--- src/rtl/hilo_muldiv.sv ---
// Iterative HI/LO multiply/divide unit: one shift-add (multiply) or restoring
// shift-subtract (divide) step per cycle on operand magnitudes, signs fixed at the end.
module hilo_muldiv #(
    parameter int WIDTH = 32
) (
    input  logic             clk,
    input  logic             reset,
    input  logic             start,
    input  logic [1:0]       op,
    input  logic [WIDTH-1:0] a,
    input  logic [WIDTH-1:0] b,
    output logic             busy,
    output logic             write,
    output logic [WIDTH-1:0] hi,
    output logic [WIDTH-1:0] lo
);

    localparam int CW = $clog2(WIDTH + 1);

    typedef enum logic [1:0] {
        S_IDLE,
        S_CALC,
        S_DONE
    } state_t;

    state_t               r_state;
    logic [CW-1:0]        r_cnt;
    logic                 r_is_div;
    logic                 r_neg_q;
    logic                 r_neg_r;
    logic                 r_bzero;
    logic [WIDTH-1:0]     r_a;
    logic [WIDTH-1:0]     r_opd;
    logic [2*WIDTH-1:0]   r_acc;
    logic                 r_busy;
    logic                 r_write;
    logic [WIDTH-1:0]     r_hi;
    logic [WIDTH-1:0]     r_lo;

    // Operand magnitudes; the most-negative value maps to 2^(WIDTH-1) as unsigned.
    logic                 w_signed;
    logic                 w_a_neg;
    logic                 w_b_neg;
    logic [WIDTH-1:0]     w_a_mag;
    logic [WIDTH-1:0]     w_b_mag;

    assign w_signed = ~op[0];
    assign w_a_neg  = w_signed & a[WIDTH-1];
    assign w_b_neg  = w_signed & b[WIDTH-1];
    assign w_a_mag  = w_a_neg ? -a : a;
    assign w_b_mag  = w_b_neg ? -b : b;

    // Multiply step: r_acc = {partial product, remaining multiplier bits}.
    logic [WIDTH:0]       w_madd;
    logic [2*WIDTH-1:0]   w_mul_next;

    assign w_madd     = {1'b0, r_acc[2*WIDTH-1:WIDTH]} + (r_acc[0] ? {1'b0, r_opd} : {(WIDTH+1){1'b0}});
    assign w_mul_next = {w_madd, r_acc[WIDTH-1:1]};

    // Divide step: r_acc = {partial remainder, dividend bits / quotient bits}.
    // A set top bit in the shifted remainder means it already exceeds any divisor.
    logic [WIDTH:0]       w_shift;
    logic                 w_ge;
    logic [WIDTH-1:0]     w_sub;
    logic [2*WIDTH-1:0]   w_div_next;

    assign w_shift    = r_acc[2*WIDTH-1:WIDTH-1];
    assign w_ge       = w_shift[WIDTH] | (w_shift[WIDTH-1:0] >= r_opd);
    assign w_sub      = w_shift[WIDTH-1:0] - r_opd;
    assign w_div_next = w_ge ? {w_sub, r_acc[WIDTH-2:0], 1'b1}
                             : {w_shift[WIDTH-1:0], r_acc[WIDTH-2:0], 1'b0};

    logic [2*WIDTH-1:0]   w_prod;
    logic [WIDTH-1:0]     w_quo;
    logic [WIDTH-1:0]     w_rem;

    assign w_prod = r_neg_q ? -r_acc : r_acc;
    assign w_quo  = r_neg_q ? -r_acc[WIDTH-1:0] : r_acc[WIDTH-1:0];
    assign w_rem  = r_neg_r ? -r_acc[2*WIDTH-1:WIDTH] : r_acc[2*WIDTH-1:WIDTH];

    // NOTE: state updates use non-blocking assignments so every register samples
    // pre-edge values; reset is tested first inside the clocked block (synchronous).
    always_ff @(posedge clk) begin
        if (reset) begin
            r_state  <= S_IDLE;
            r_cnt    <= '0;
            r_is_div <= 1'b0;
            r_neg_q  <= 1'b0;
            r_neg_r  <= 1'b0;
            r_bzero  <= 1'b0;
            r_a      <= '0;
            r_opd    <= '0;
            r_acc    <= '0;
            r_busy   <= 1'b0;
            r_write  <= 1'b0;
            r_hi     <= '0;
            r_lo     <= '0;
        end else begin
            r_write <= 1'b0;
            case (r_state)
                S_IDLE: begin
                    if (start) begin
                        r_state  <= S_CALC;
                        r_busy   <= 1'b1;
                        r_cnt    <= '0;
                        r_is_div <= op[1];
                        r_neg_q  <= w_a_neg ^ w_b_neg;
                        r_neg_r  <= w_a_neg;
                        r_bzero  <= (b == '0);
                        r_a      <= a;
                        r_opd    <= op[1] ? w_b_mag : w_a_mag;
                        r_acc    <= {{WIDTH{1'b0}}, (op[1] ? w_a_mag : w_b_mag)};
                    end
                end
                S_CALC: begin
                    if (r_cnt == CW'(WIDTH)) begin
                        r_state <= S_DONE;
                        r_write <= 1'b1;
                        if (!r_is_div) begin
                            {r_hi, r_lo} <= w_prod;
                        end else if (r_bzero) begin
                            r_hi <= r_a;
                            r_lo <= '1;
                        end else begin
                            r_hi <= w_rem;
                            r_lo <= w_quo;
                        end
                    end else begin
                        r_acc <= r_is_div ? w_div_next : w_mul_next;
                        r_cnt <= r_cnt + CW'(1);
                    end
                end
                S_DONE: begin
                    r_state <= S_IDLE;
                    r_busy  <= 1'b0;
                end
                default: begin
                    r_state <= S_IDLE;
                    r_busy  <= 1'b0;
                end
            endcase
        end
    end

    assign busy  = r_busy;
    assign write = r_write;
    assign hi    = r_hi;
    assign lo    = r_lo;

endmodule

--- config.mk ---
export PLATFORM = asap7
export DESIGN_NAME = hilo_muldiv
export DESIGN_NICKNAME = d
export VERILOG_FILES = /design/src/rtl/hilo_muldiv.sv
export SDC_FILE = /design/constraint.sdc
export NUM_CORES = 1
export LEC_CHECK = 0
export ABC_AREA = 1
export BUFFER_PORTS_ARGS = -buffer_cell BUFx2_ASAP7_75t_R
export CORE_MARGIN = 2.5
export CORE_UTILIZATION = 50
export CORNER = BC
export DETAILED_ROUTE_END_ITERATION = 8
export PLACE_DENSITY = 0.81
export SYNTH_ARGS = -nofsm -noshare
export SYNTH_HDL_FRONTEND = slang
export SYNTH_SLANG_ARGS = --single-unit
export TNS_END_PERCENT = 50
--- constraint.sdc ---
# times in ps, capacitances in fF
create_clock -name clk -period 300 [get_ports clk]
set_clock_uncertainty 10 [all_clocks]
set_input_delay 15 -clock clk [delete_from_list [all_inputs] [get_ports clk]]
set_output_delay 15 -clock clk [all_outputs]
set_load 10 [all_outputs]
==> results by group <==
Global route
  • Global-route wire length before repair: roughly 16000 µm
  • Vias in the first global route: between 20000 and 30000
  • GRT Total Usage: 0.1273
  • Largest net degree at the start of global routing: 76
  • Gr ovfl total: 0

Placed design
  • RePlAce Congestion: 0.6957
  • Placement Setup Slack: -0.8259 ps
  • I/O Buffers: 134
  • DP Wirelength: 9013 µm
  • Placed Area: 378.1 µm²
  • Placed Cells: between 3000 and 4000

Critical path
  • Critical path type: reg2reg
  • CP startpoint kind: flop
  • Crit end category: flop
  • Worst path required time: 338 ps
  • Data arrival, critical path: 342 ps
  • CP Max Fanout: 8

Finish
  • Filler Cells Inserted: 3578
  • Final net count: 3701
  • ANT cells: 0
  • Finished layout cell area: 400.4 µm²
  • Commonest non-fill, non-tap cell in the layout: INVx1
  • Fin util: 0.5638
  • Share of cells above drive strength 1: 0.3136
  • Area Growth Syn to Fin: 10.49%
  • Commonest non-fill, non-tap cells in the layout: INVx1, NOR2x1, NAND2x1
  • Fin cells: 3884

STA
  • Worst Slack Setup Final: -4.360 ps
  • FMAX: 3286 MHz
  • Worst relative slew slack: -0.006490
  • Worst-Margin Slew: 322.1 ps
  • Tmin final: a little over 300 ps
  • Final setup fails: 3
  • Unrepaired setup endpoints after global routing: true
  • Final period utilization: 1.015
  • Pins over their slew limit: 5
  • Endpoints failing hold: 0

Drt
  • Antenna Nets Post-Route: 0
  • Vias per Instance: between 8 and 9
  • Routed WL: 11210 µm
  • Initial DRC count: 582
  • Wire per inst: a little under 3 µm
  • Pre-antenna DRT Iters: 4
  • DRC: 0
  • Vias: 31398

Clock tree
  • CTS tree: done
  • Clk sink count: between 200 and 250
  • Worst-case clock buffer depth: 3
  • Clk slew on worst S/H paths: ~14 ps
  • Cts bufs inserted: 14
  • Max H-tree Level: 1
  • Root Buffer: BUFx8
  • Worst skew pair latency: 66 ps

Die
  • Io pins: approximately 140
  • Core area: 710.1 µm²
  • Horiz. Die Dim: 31.92 µm
  • Die H: 31.92 µm
  • FP Rows: 98
  • Starting Density: 0.5102
  • DIE AREA: 1019 µm²

Synthesis
  • Synthesized flop and latch total: between 200 and 250
  • Syn_nets: 3391
  • Avg Cell Area, Syn: 0.1091 µm²
  • Post-Synthesis Cells: 3321
  • Netlist cell types: 42
  • Synthesis Warnings: 1
  • Post-Synthesis Cell Area: about 360 µm²
  • Register area share after synthesis: 0.1658
  • Most used DFF post-synth: DFFHQNx1
  • Fraction of registers with async set/reset: 0

Run
  • MaxCap Viol Count: 0

Outcome
  • Status: finished, violations left
  • Failing checks: max-slew violations, negative setup slack

Pwr
  • Sw frac: 0.4099
  • Comb pwr share: 0.473
  • Pwr Density: 10120 nW/µm²
  • P_leak: 0.2806 µW
  • Internal power: 2390 µW
  • Clock share of power: 0.231
  • Total power: around 4000 µW
  • Worst VDD drop: 7.644 mV
  • Sequential share of power: 0.296
  • Sw power: 1661 µW

Worst hold path
  • HP Class: in2reg
[power by group through the flow]
stage	combinational, µW	clock, µW	sequential (µW)
2_1_floorplan	1570	0	1190
3_3_place_gp	1770	0	1220
3_5_place_dp	1780	0	1230
4_1_cts	1840	924	1190
5_1_grt	1960	954	1200
6_report	1920	937	1200
[sequential cells by signal, indices dropped and copies added, names as in the netlist]
name,flops
r_acc,64
hi,32
lo,32
r_a,32
r_opd,32
r_cnt,6
r_state,2
busy,1
r_bzero,1
r_is_div,1
r_neg_q,1
r_neg_r,1
write,1
[layer usage]
metal	part of all wire	track usage	vias up	routed length, µm
M7	0	0	-	0
M6	0.0012	0	0	14
M5	0.030	0.02276	17	336
M4	0.21	0.06407	285	2301
M3	0.46	0.2512	3004	5181
M2	0.30	0.2818	16638	3372
M1	-	-	11454	-
[what timing repair did]
item,in CTS,in global routing
gates cloned,0,2
endpoints found under the setup margin,9,29
hold endpoints to repair,126,0
gates resized for setup,0,56
pin swaps,2,21
hold buffers,166,0
setup buffers,1,26
[cell families after synthesis]
family	count (synthesis)	synth area share
fa+ha+maj	1	0.0005634
simple gates	1108	0.2881
xor+xnor	210	0.09320
buf+inv	615	0.09766
flops	206	0.1658
compound gates	1181	0.3547
[through the flow]
step / setup TNS [ps] / hold slack, ps
2_1_floorplan: 0 / 10.20
3_3_place_gp: 0 / 25.19
3_5_place_dp: -2.610 / 25.60
4_1_cts: 0 / 0.1381
5_1_grt: -23.18 / 0.4727
6_report: -6.477 / 2.576
[critical path: stages (launching register included)]
cell      delay (ps)
DFFHQNx1          43
BUFx6f            20
BUFx3             22
NOR2x1            19
NAND2x1           21
AOI21x1           13
INVx1             15
OAI21x1           12
INVx1             16
OAI21x1           21
NAND2x1           25
NAND3x1           11
AOI21x1           11
OAI21x1           10
AOI21x1           11
[final timing paths]
path	start	to	slack (ps)	cells past startpoint
min reg2reg	r_a[17]	r_a[17]	26	1
max reg2reg	r_acc[0]	r_acc[55]	-4	14
min	a[21]	r_a[21]	3	5
max	r_acc[0]	r_acc[55]	-4	14
[layout make-up]
type / instances / area, µm² / area share
Clock buffer: 18 / 5.161 / 0.01289
Inverter: 417 / 18.76 / 0.04687
Multi-Input combinational cell: 2500 / 268.2 / 0.6698
Clock inverter: 5 / 0.5395 / 0.001347
Sequential cell: 206 / 60.45 / 0.1510
Timing Repair Buffer: 491 / 40.02 / 0.09997
Timing Repair inverter: 1 / 0.08748 / 0.0002185
Tap cell: 246 / 7.173 / 0.01792
[synth_stat cells (4+ instances only)]
library cell  number  area share
AND3x1            75       0.018
OA21x2           197       0.055
NOR2x1           394       0.095
INVx3              5      0.0010
BUFx2            145       0.029
NAND2x2            7      0.0028
NAND3x1           52       0.023
AOI22x1            8      0.0032
AO21x1           267       0.064
AND2x2            99       0.024
XOR2x2           172       0.076
OR2x2             10      0.0024
BUFx3             27      0.0065
OR3x1              7      0.0017
NAND2x1          387       0.093
OA211x2           19      0.0061
BUFx6f            14      0.0056
INVx1            399       0.048
BUFx4f             5      0.0016
NOR3x1            22      0.0097
OR4x1             18      0.0051
AOI221x1           8      0.0045
XNOR2x1            6      0.0029
AND4x1            14      0.0039
DFFHQNx1         206        0.17
XNOR2x2           32       0.014
AOI21x1          371        0.12
AO22x1            23      0.0083
OAI21x1          281       0.090
INVx2             11      0.0018
BUFx4              4      0.0011
NOR2x2            17      0.0068
No activity file was read; power rests on OpenSTA's default activity.
